===== config.mk =====
export PLATFORM = ihp-sg13g2
export DESIGN_NAME = branch_target_buffer
export DESIGN_NICKNAME = d
export VERILOG_FILES = /design/src/rtl/branch_target_buffer.sv
export SDC_FILE = /design/constraint.sdc
export NUM_CORES = 1
export LEC_CHECK = 0
export ABC_CLOCK_PERIOD_IN_PS = 3400
export BUFFER_PORTS_ARGS = -buffer_cell sg13g2_buf_4
export CAP_MARGIN = 30
export CORE_ASPECT_RATIO = 0.8
export CORE_MARGIN = 17
export CORE_UTILIZATION = 55
export CTS_BUF_LIST = sg13g2_buf_8
export CTS_CLUSTER_SIZE = 6
export DETAILED_ROUTE_END_ITERATION = 16
export PLACE_DENSITY = 0.77
export SETUP_SLACK_MARGIN = 0.5
export SLEW_MARGIN = 25
export SYNTH_ARGS = -nofsm -noshare
export SYNTH_HDL_FRONTEND = slang
export SYNTH_SLANG_ARGS = --single-unit

===== constraint.sdc =====
create_clock -name i_clk -period 3.4 [get_ports i_clk]
set_input_delay 0.85 -clock i_clk [delete_from_list [all_inputs] [get_ports i_clk]]
set_output_delay 0.85 -clock i_clk [all_outputs]
set_load 0.02 [all_outputs]

===== src/rtl/branch_target_buffer.sv =====
// branch_target_buffer
//   Direct-mapped branch target buffer with 2-bit saturating direction
//   counters for the fetch stage. Looks up i_fetch_pc combinationally,
//   classifies the instruction (cond/call/return/jump) for the return
//   address stack and forms the predicted next fetch PC. Execute-stage
//   resolution writes back through one fire-and-forget update port.
//
//   Optional macro: BTB_BYPASS_EN -- forward a same-cycle update whose PC
//   equals i_fetch_pc onto the lookup outputs.
//
// Ports
//   i_clk          clock, rising edge
//   i_resetn       asynchronous active-low reset
//   i_fetch_pc     PC being fetched (word aligned)
//   i_ras_target   top of return address stack
//   i_flush        invalidate all entries at the edge
//   i_upd_valid    resolved control-flow instruction this cycle
//   i_upd_pc       PC of resolved instruction
//   i_upd_target   resolved target
//   i_upd_type     00 cond, 01 call, 10 return, 11 jump
//   i_upd_taken    resolved direction
//   o_hit          fetch PC matches a valid entry
//   o_inst_bj      equals o_hit (to return address stack)
//   o_type         instruction kind, 00 on a miss
//   o_next_pc      fetch PC + 4 (return address pushed on a call)
//   o_pred_taken   predicted direction
//   o_pred_target  predicted next fetch PC
module branch_target_buffer #(
  parameter int unsigned IDX_W = 4
) (
  input  logic        i_clk,
  input  logic        i_resetn,
  input  logic [31:0] i_fetch_pc,
  input  logic [31:0] i_ras_target,
  input  logic        i_flush,
  input  logic        i_upd_valid,
  input  logic [31:0] i_upd_pc,
  input  logic [31:0] i_upd_target,
  input  logic [1:0]  i_upd_type,
  input  logic        i_upd_taken,
  output logic        o_hit,
  output logic        o_inst_bj,
  output logic [1:0]  o_type,
  output logic [31:0] o_next_pc,
  output logic        o_pred_taken,
  output logic [31:0] o_pred_target
);

  localparam int unsigned N     = 1 << IDX_W;
  localparam int unsigned TAG_W = 30 - IDX_W;

  localparam logic [1:0] TY_COND = 2'b00;
  localparam logic [1:0] TY_RET  = 2'b10;

  logic             r_valid  [N];
  logic [TAG_W-1:0] r_tag    [N];
  logic [31:0]      r_target [N];
  logic [1:0]       r_type   [N];
  logic [1:0]       r_ctr    [N];

  logic [IDX_W-1:0] w_f_idx;
  logic [TAG_W-1:0] w_f_tag;
  logic [IDX_W-1:0] w_u_idx;
  logic [TAG_W-1:0] w_u_tag;
  logic             w_upd_hit;
  logic             w_upd_we;
  logic [1:0]       w_upd_ctr;
  logic [1:0]       w_old_ctr;

  logic             w_sel_hit;
  logic [1:0]       w_sel_type;
  logic [31:0]      w_sel_target;
  logic [1:0]       w_sel_ctr;

  assign w_f_idx   = i_fetch_pc[IDX_W+1:2];
  assign w_f_tag   = i_fetch_pc[31:IDX_W+2];
  assign w_u_idx   = i_upd_pc[IDX_W+1:2];
  assign w_u_tag   = i_upd_pc[31:IDX_W+2];
  assign o_next_pc = i_fetch_pc + 32'd4;

  // Update: a hit refreshes the entry, a taken miss allocates, a
  // not-taken miss is dropped. Flush suppresses any write.
  assign w_upd_hit = r_valid[w_u_idx] && (r_tag[w_u_idx] == w_u_tag);
  assign w_upd_we  = i_upd_valid && !i_flush && (w_upd_hit || i_upd_taken);
  assign w_old_ctr = r_ctr[w_u_idx];

  always_comb begin
    w_upd_ctr = 2'b10;
    if (w_upd_hit) begin
      if (i_upd_type == TY_COND) begin
        if (i_upd_taken)
          w_upd_ctr = (w_old_ctr == 2'b11) ? 2'b11 : w_old_ctr + 2'd1;
        else
          w_upd_ctr = (w_old_ctr == 2'b00) ? 2'b00 : w_old_ctr - 2'd1;
      end else begin
        w_upd_ctr = 2'b11;
      end
    end
  end

`ifdef BTB_BYPASS_EN
  logic w_byp;
  assign w_byp = w_upd_we && (i_upd_pc == i_fetch_pc);

  always_comb begin
    w_sel_hit    = r_valid[w_f_idx] && (r_tag[w_f_idx] == w_f_tag);
    w_sel_type   = r_type[w_f_idx];
    w_sel_target = r_target[w_f_idx];
    w_sel_ctr    = r_ctr[w_f_idx];
    if (w_byp) begin
      w_sel_hit    = 1'b1;
      w_sel_type   = i_upd_type;
      w_sel_target = i_upd_target;
      w_sel_ctr    = w_upd_ctr;
    end
  end
`else
  logic w_unused_pc_lsb;
  assign w_unused_pc_lsb = &{1'b0, i_upd_pc[1:0]};

  always_comb begin
    w_sel_hit    = r_valid[w_f_idx] && (r_tag[w_f_idx] == w_f_tag);
    w_sel_type   = r_type[w_f_idx];
    w_sel_target = r_target[w_f_idx];
    w_sel_ctr    = r_ctr[w_f_idx];
  end
`endif

  // Gating with i_resetn keeps the outputs quiet during reset even when a
  // bypassed update is presented.
  assign o_hit        = i_resetn && w_sel_hit;
  assign o_inst_bj    = o_hit;
  assign o_type       = o_hit ? w_sel_type : TY_COND;
  assign o_pred_taken = o_hit && ((w_sel_type != TY_COND) || w_sel_ctr[1]);

  always_comb begin
    o_pred_target = o_next_pc;
    if (o_pred_taken)
      o_pred_target = (w_sel_type == TY_RET) ? i_ras_target : w_sel_target;
  end

  always_ff @(posedge i_clk or negedge i_resetn) begin
    if (!i_resetn) begin
      for (int unsigned i = 0; i < N; i++) begin
        r_valid[i] <= 1'b0;
        r_ctr[i]   <= 2'b01;
      end
    end else if (i_flush) begin
      for (int unsigned i = 0; i < N; i++) r_valid[i] <= 1'b0;
    end else if (w_upd_we) begin
      r_valid[w_u_idx] <= 1'b1;
      r_ctr[w_u_idx]   <= w_upd_ctr;
    end
  end

  // Payload fields need no reset; they are qualified by r_valid.
  always_ff @(posedge i_clk) begin
    if (w_upd_we) begin
      r_tag[w_u_idx]    <= w_u_tag;
      r_target[w_u_idx] <= i_upd_target;
      r_type[w_u_idx]   <= i_upd_type;
    end
  end

endmodule


==> results of run 1 <==
registers in the layout (all words and copies together) (netlist names):
| register | flops |
|---|---|
| r_tag | 416 |
| r_valid | 16 |
| r_type | 32 |
| r_ctr | 32 |
| r_target | 512 |
power breakdown:
part | switching (mW) | internal, mW
Clock | 3.48 | 4.86
Sequential | 0.737 | 17.9
Combinational | 2.01 | 2.28
final cells by class:
| type | count | area (µm²) |
|---|---|---|
| Timing Repair Buffer | 1492 | 21600 |
| Inverter | 76 | 425 |
| Multi-Input combinational cell | 4008 | 50300 |
| Tie cell | 960 | 6970 |
| Clock buffer | 225 | 5310 |
| Fill cell | 9018 | 67600 |
| Sequential cell | 1008 | 49400 |
layer usage:
| metal | wire length [µm] | vias up |
|---|---|---|
| Metal5 | 4550 | - |
| Metal4 | 33400 | 230 |
| Metal3 | 145000 | 4059 |
| Metal2 | 144000 | 27000 |
| Metal1 | - | 24900 |
Yosys cell counts (all sizes together):
| cell type | number |
|---|---|
| o21ai | 1945 |
| dfrbpq | 1008 |
| buf | 801 |
| nor2b | 611 |
| mux4 | 410 |
| and2 | 381 |
| mux2 | 152 |
| nand2 | 105 |
| nand2b | 93 |
| inv | 76 |
| xnor2 | 67 |
| nand3 | 52 |
| nor2 | 46 |
| a22oi | 41 |
| nand4 | 25 |
| nor3 | 19 |
| and4 | 10 |
| a221oi | 9 |
| nor4 | 9 |
| xor2 | 9 |
| a21oi | 8 |
| or2 | 5 |
| and3 | 4 |
| or4 | 3 |
| a21o | 2 |
| nand3b | 1 |
| or3 | 1 |
| tiehi | 1 |
cells in the final DEF, fill, tap and decap left out, types with 2 or more instances in the layout:
cell type and n:
a21o_1 2, a21oi_1 8, a221oi_1 9, a22oi_1 41
and2_1 381, and3_1 3, and4_1 9, buf_1 479
buf_16 77, buf_2 264, buf_4 402, buf_8 495
dfrbpq_1 1008, inv_1 74, inv_4 2, mux2_1 120
mux2_2 32, mux4_1 410, nand2_1 96, nand2_2 9
nand2b_1 91, nand2b_2 2, nand3_1 52, nand4_1 25
nor2_1 42, nor2_2 4, nor2b_1 607, nor2b_2 4
nor3_1 12, nor3_2 7, nor4_1 3, nor4_2 6
o21ai_1 1945, or2_1 5, or4_1 3, tiehi 960
xnor2_1 67, xor2_1 9
through the flow:
stage | worst slack, ns | std cells | hold slack (ns)
after detailed placement | -0.733 | 7483 | 0.292
after floorplan | -0.0831 | 6853 | 0.274
after global routing | -0.666 | 7769 | 0.313
after global placement | -0.801 | 7478 | 0.287
after CTS | -0.574 | 7740 | 0.301
final | -0.585 | 7769 | 0.299
repair_timing:
action	CTS	global route
pin swaps	40	41
hold buffers	0	0
gates resized for setup	156	81
setup endpoints to repair	1045	652
setup buffers	32	29
cells by family (layout without fill, tap and decap cells):
logic type | count (synthesis) | count (layout) | share of synthesized area
AO/OA/AOI/OAI | 2005 | 2005 | 0.164
AND/OR/NAND/NOR | 1365 | 1365 | 0.111
flip-flops | 1008 | 1008 | 0.443
buffers and inverters | 877 | 1793 | 0.107
multiplexers | 562 | 562 | 0.165
XOR/XNOR | 76 | 76 | 0.00989
other | 1 | 960 | 0.0000651
worst max-delay path, delay by kind of cell:
kind                      cells  cell delay (ns)
xor gates and xnor gates      1             0.24
and+or+nand+nor               4             0.52
buffers and inverters         8             0.87
muxes                         3             0.63
final timing paths:
path                                from  slack [ns]                end  cells past startpoint
min reg2reg                    r_ctr[18]        0.30          r_ctr[18]                      2
max in group asynchronous       i_resetn        2.11          r_ctr[22]                      4
min                            r_ctr[18]        0.30          r_ctr[18]                      2
min in group asynchronous       i_resetn        0.59         r_valid[7]                      1
max                        i_fetch_pc[2]       -0.59  o_pred_target[29]                     16
max reg2reg                  r_tag[5][0]        0.81      r_tag[12][13]                     14
==> flow_summary.toml, run 1 <==
[yosys]
synth.area.top_cells = "dfrbpq_1, o21ai_1, mux4_1"
synthCells = 5894
synth_top_area_frac = 0.443
synth-seq-area-share = 0.443
synth_warnings = 1
synth_area_um2 = 112000
avgSynthCellArea_um2 = 18.9
ys_ff_latch = 1008
synth_cell_types = 39
yosysTopAreaCell = "dfrbpq_1"

[cts]
cts_htree_levels = 5
clock_sinks = 1008
cts_tree = "built"
clock-root-buffer = "buf_8"
cts_buffer_depth = 4
path_clk_slew_ns = 0.03
clk_latency_ns = 0.50
cts_made_buffers = 217

[sta]
tns_ns = -21.97
slew_headroom = 0.761
worstMarginPinSlew_ns = 0.600
hold_viol = 0
fin_skew_ns = 0.0279
clock.fmax_ghz = 0.251
fin_crit_ns = 3.99
layout_setup_ws_ns = -0.585
drv_fanout = 1
finalCritPeriodShare = 1.17
setup_violations = 49
rsz0062_at_grt = "yes"
slew_viol_final = 0

[drt]
antenna_left = 0
wirelength_um = 327000
wl_per_cell_um = 42.1
drc = 0
dr.pass1.iters = 5
vias_per_cell = 7.23
drt_iter0_markers = 5647
vias = 56200

[grt]
grt.busiest_layer = "Metal2"
grt_pass1_vias = 53100
use_metal3 = 0.279
use_metal4 = 0.0221
grt_max_degree = 17
use_metal2 = 0.392
grt_pass1_wl_um = 458000
grt_overflow = 0
grt_usage = 0.172
antenna_found_initial = 0

[placement]
port_buffers = 201
gp_congestion = 0.587
place_area_um2 = 126000
dp_hpwl_um = 252000

[status]
violations = "fanout limit, setup timing"
status = "complete, but fails checks"

[die]
ios = 204
num_rows = 106
die_w_um = 537
die_h_um = 437
initial_core_util = 0.553
n_tap_cell = 0
coreArea_um2 = 202000
die_area_um2 = 235000

[setup_path]
crit_chain = "buf_8, buf_16, mux4_1, mux4_1, xnor2_1, buf_2, nand4_1, buf_2, nor4_2, nand2b_2, buf_8, nor2_2, buf_8, buf_2, mux2_2, buf_4"
cp_slowest_cell = "xnor2_1"
cpPeakStageDelay_ns = 0.24
critPathKind = "primary input to output pin"
critPathCaptureType = "output pin"
cp_max_fo = 8
worst_setup_path_start_kind = "primary input"
arrival_ns = 3.14
critPathRequiredTime_ns = 2.55

[worst_hold_path]
hp-class = "flop to flop"

[finish]
syn_to_final_growth_pct = 20.1
n_antenna_cell = 0
drive_gt1_frac = 0.168
post-route-cell-area_um2 = 134000
nets = 7898
post-route-util = 0.665

[power_and_ir_drop]
powerDensity_nw_per_um2 = 234
power_mw = 31.3
ir_drop_mv = 5.26
leakagePower_nw = 5350

[job]
cap_violations = 0
Note: power is estimated with default switching activity, not from simulation.
==> inputs of run 2 (changes only) <==
--- a/config.mk
+++ b/config.mk
@@ -5,6 +5,7 @@
 export SDC_FILE = /design/constraint.sdc
 export NUM_CORES = 1
 export LEC_CHECK = 0
+export ABC_AREA = 1
 export ABC_CLOCK_PERIOD_IN_PS = 3400
 export BUFFER_PORTS_ARGS = -buffer_cell sg13g2_buf_4
 export CAP_MARGIN = 30
==> constraint.sdc (replaced) <==
create_clock -name i_clk -period 3.4 [get_ports i_clk]
set_input_delay 0.17 -clock i_clk [delete_from_list [all_inputs] [get_ports i_clk]]
set_output_delay 0.17 -clock i_clk [all_outputs]
set_load 0.02 [all_outputs]
==> run 2 against run 1 <==
Compared with the run above: the run ends with fanout limit unresolved; sequential cell count unchanged; total power down 1.5%; routed wire length increased by 5.4%; synthesized area rose by 2.9%; non-clock buffer count is 82 higher; critical path depth rose by 9; clock power grew 0.6%; core utilization shrank 4.3 points; critical endpoint is now r_tag[4][2].
==> flow_summary.toml, run 2 <==
[drt]
antenna_left = 0
vias = 65500
wl_per_cell_um = 35.2
vias_per_cell = 6.68
drc = 0
drt_iter0_markers = 7181
wirelength_um = 345000
dr.pass1.iters = 6

[power_and_ir_drop]
leakagePower_nw = 5490
power_mw = 30.8
ir_drop_mv = 10.0
powerDensity_nw_per_um2 = 241

[finish]
largest_registers = "r_target (512), r_tag (416)"
syn_to_final_growth_pct = 11.7
regMostFlops = "r_target"
final_common_cell = "nand2_1"
largest_reg_flops = 512
final_cells = 9801
final_cell_mix = "nand2_1, buf_1, dfrbpq_1"
post-route-cell-area_um2 = 128000
nets = 9929
post-route-util = 0.621
drive_gt1_frac = 0.0953

[cts]
cts_buffer_depth = 4
path_clk_slew_ns = 0.03
clock_sinks = 1008
clk_latency_ns = 0.50
cts_made_buffers = 217
cts_tree = "built"
clock-root-buffer = "buf_8"
cts_htree_levels = 5

[yosys]
synth_top_area_frac = 0.430
ys_ff_latch = 1008
synth_area_um2 = 115000
avgSynthCellArea_um2 = 14.5
synth_flop_cell = "dfrbpq_1"
synth_common_cells = "nand2_1, dfrbpq_1, nand4_1, nand3_1, nand2b_1"
synth_warnings = 1
yosysMostFrequentCell = "nand2_1"
synth.area.top_cells = "dfrbpq_1, nand2_1, nand4_1"
yosysTopAreaCell = "dfrbpq_1"
synth_cell_types = 36
synthCells = 7923
synth-seq-area-share = 0.430

[die]
n_tap_cell = 0
num_rows = 107
coreArea_um2 = 206000
ios = 204
initial_core_util = 0.556
die_area_um2 = 241000
die_w_um = 545
die_h_um = 443

[job]
cap_violations = 0

[grt]
grt_pass1_wl_um = 491000
antenna_found_initial = 21
grt_max_degree = 17
grt_pass1_vias = 60900
grt_overflow = 0
grt_usage = 0.178

[placement]
place_area_um2 = 121000
dp_hpwl_um = 264000
dp.cells = 9496
port_buffers = 201
gp_congestion = 0.570

[worst_hold_path]
holdCritStartpoint = "i_upd_pc[16]"
worstHoldEndpoint = "r_tag[8][10]"
hp-class = "primary input to flop"
hold_depth = 4

[status]
violations = "fanout limit"
status = "complete, but fails checks"

[setup_path]
ff2ff_setup_slack_ns = 0.69
critPathKind = "primary input to flop"
critPathRequiredTime_ns = 3.77
critPathCaptureType = "flop"
r2r_cells = 18
r2r-start = "r_tag[7][20]"
worst_setup_path_start_kind = "primary input"
reg2reg_to = "r_tag[4][2]"
cp_max_fo = 8
arrival_ns = 3.27

[sta]
slew_viol_final = 0
fin_skew_ns = 0.0233
slew_headroom = 0.673
drv_fanout = 1
rsz0062_at_grt = "yes"
clock.fmax_ghz = 0.345
worstMarginPinSlew_ns = 0.821
finalCritPeriodShare = 0.853
fin_crit_ns = 2.90
setup_violations = 0
tns_ns = 0
hold_viol = 0
## run 2: worst max-delay path by stage
| stage | from | endpoint | slack, ns | cells after the start |
|---|---|---|---|---|
| global route | i_fetch_pc[2] | o_pred_target[14] | 0.44 | 24 |
| global placement | i_fetch_pc[2] | o_pred_target[14] | 0.03 | 20 |
| finish | i_upd_pc[2] | r_tag[4][2] | 0.50 | 25 |
| floorplan | i_fetch_pc[3] | o_pred_target[4] | 1.39 | 22 |
| detailed placement | i_upd_pc[3] | r_target[2][24] | -0.04 | 25 |
| CTS | i_fetch_pc[4] | o_pred_target[31] | 0.50 | 21 |
## run 2: area by class of cell
class / count / area [µm²]
Fill cell: 11100 / 78200
Multi-Input combinational cell: 5908 / 51300
Sequential cell: 1008 / 49400
Timing Repair Buffer: 1574 / 14600
Tie cell: 960 / 6970
Clock buffer: 225 / 5310
Inverter: 125 / 733
Antenna cell: 1 / 5.44
## run 2: logic make-up after synthesis
group / after synthesis / synth area share
mux: 14 / 0.00221
compound gates: 530 / 0.0460
simple gates: 5324 / 0.393
flops: 1008 / 0.430
other cells: 1 / 0.0000632
buf+inv: 1006 / 0.124
xor+xnor: 40 / 0.00506
## run 2: metrics by stage
step	hold slack, ns	setup WS (ns)
after floorplan	0.262	1.39
after global placement	0.273	0.0271
after detailed placement	0.276	-0.0382
after CTS	0.00750	0.503
after global routing	0.00855	0.444
final	0.0732	0.500
## run 2: layer usage
metal	up-vias	routed length [µm]	GRT usage
Metal3	4827	166000	0.315
Metal5	-	5130	0.00490
Metal2	30100	138000	0.381
Metal4	361	35700	0.0176
Metal1	30200	-	-
## run 2: repair_timing
action | 4_1_cts | 5_1_grt
resized for setup | 24 | 61
endpoints found under the hold margin | 355 | 6
pin swaps | 5 | 8
setup buffers | 9 | 10
setup endpoints to repair | 38 | 160
hold buffers | 59 | 1
## run 2: report_power, final
part	internal, mW	switching, mW
Combinational	1.37	2.27
Sequential	18.1	0.709
Clock	4.86	3.52
Total	24.3	6.50
## run 2: critical path, cell delays in order
cell and delay, ns:
buf_4 0.12, inv_8 0.06, nor2_2 0.18, buf_8 0.15, buf_1 0.20, buf_1 0.25
nand2_1 0.09, nand2_1 0.05, nor2_1 0.04, nor2_1 0.09, nor2_2 0.11, a21oi_1 0.16
nor2_2 0.06, nand2_1 0.05, nor2_2 0.04, nand2_1 0.04, nor2_2 0.03, nand2_2 0.04
nand2_2 0.16, buf_1 0.19, nand3_1 0.08, buf_1 0.40, buf_2 0.33, nand2_1 0.11
nand2_1 0.05
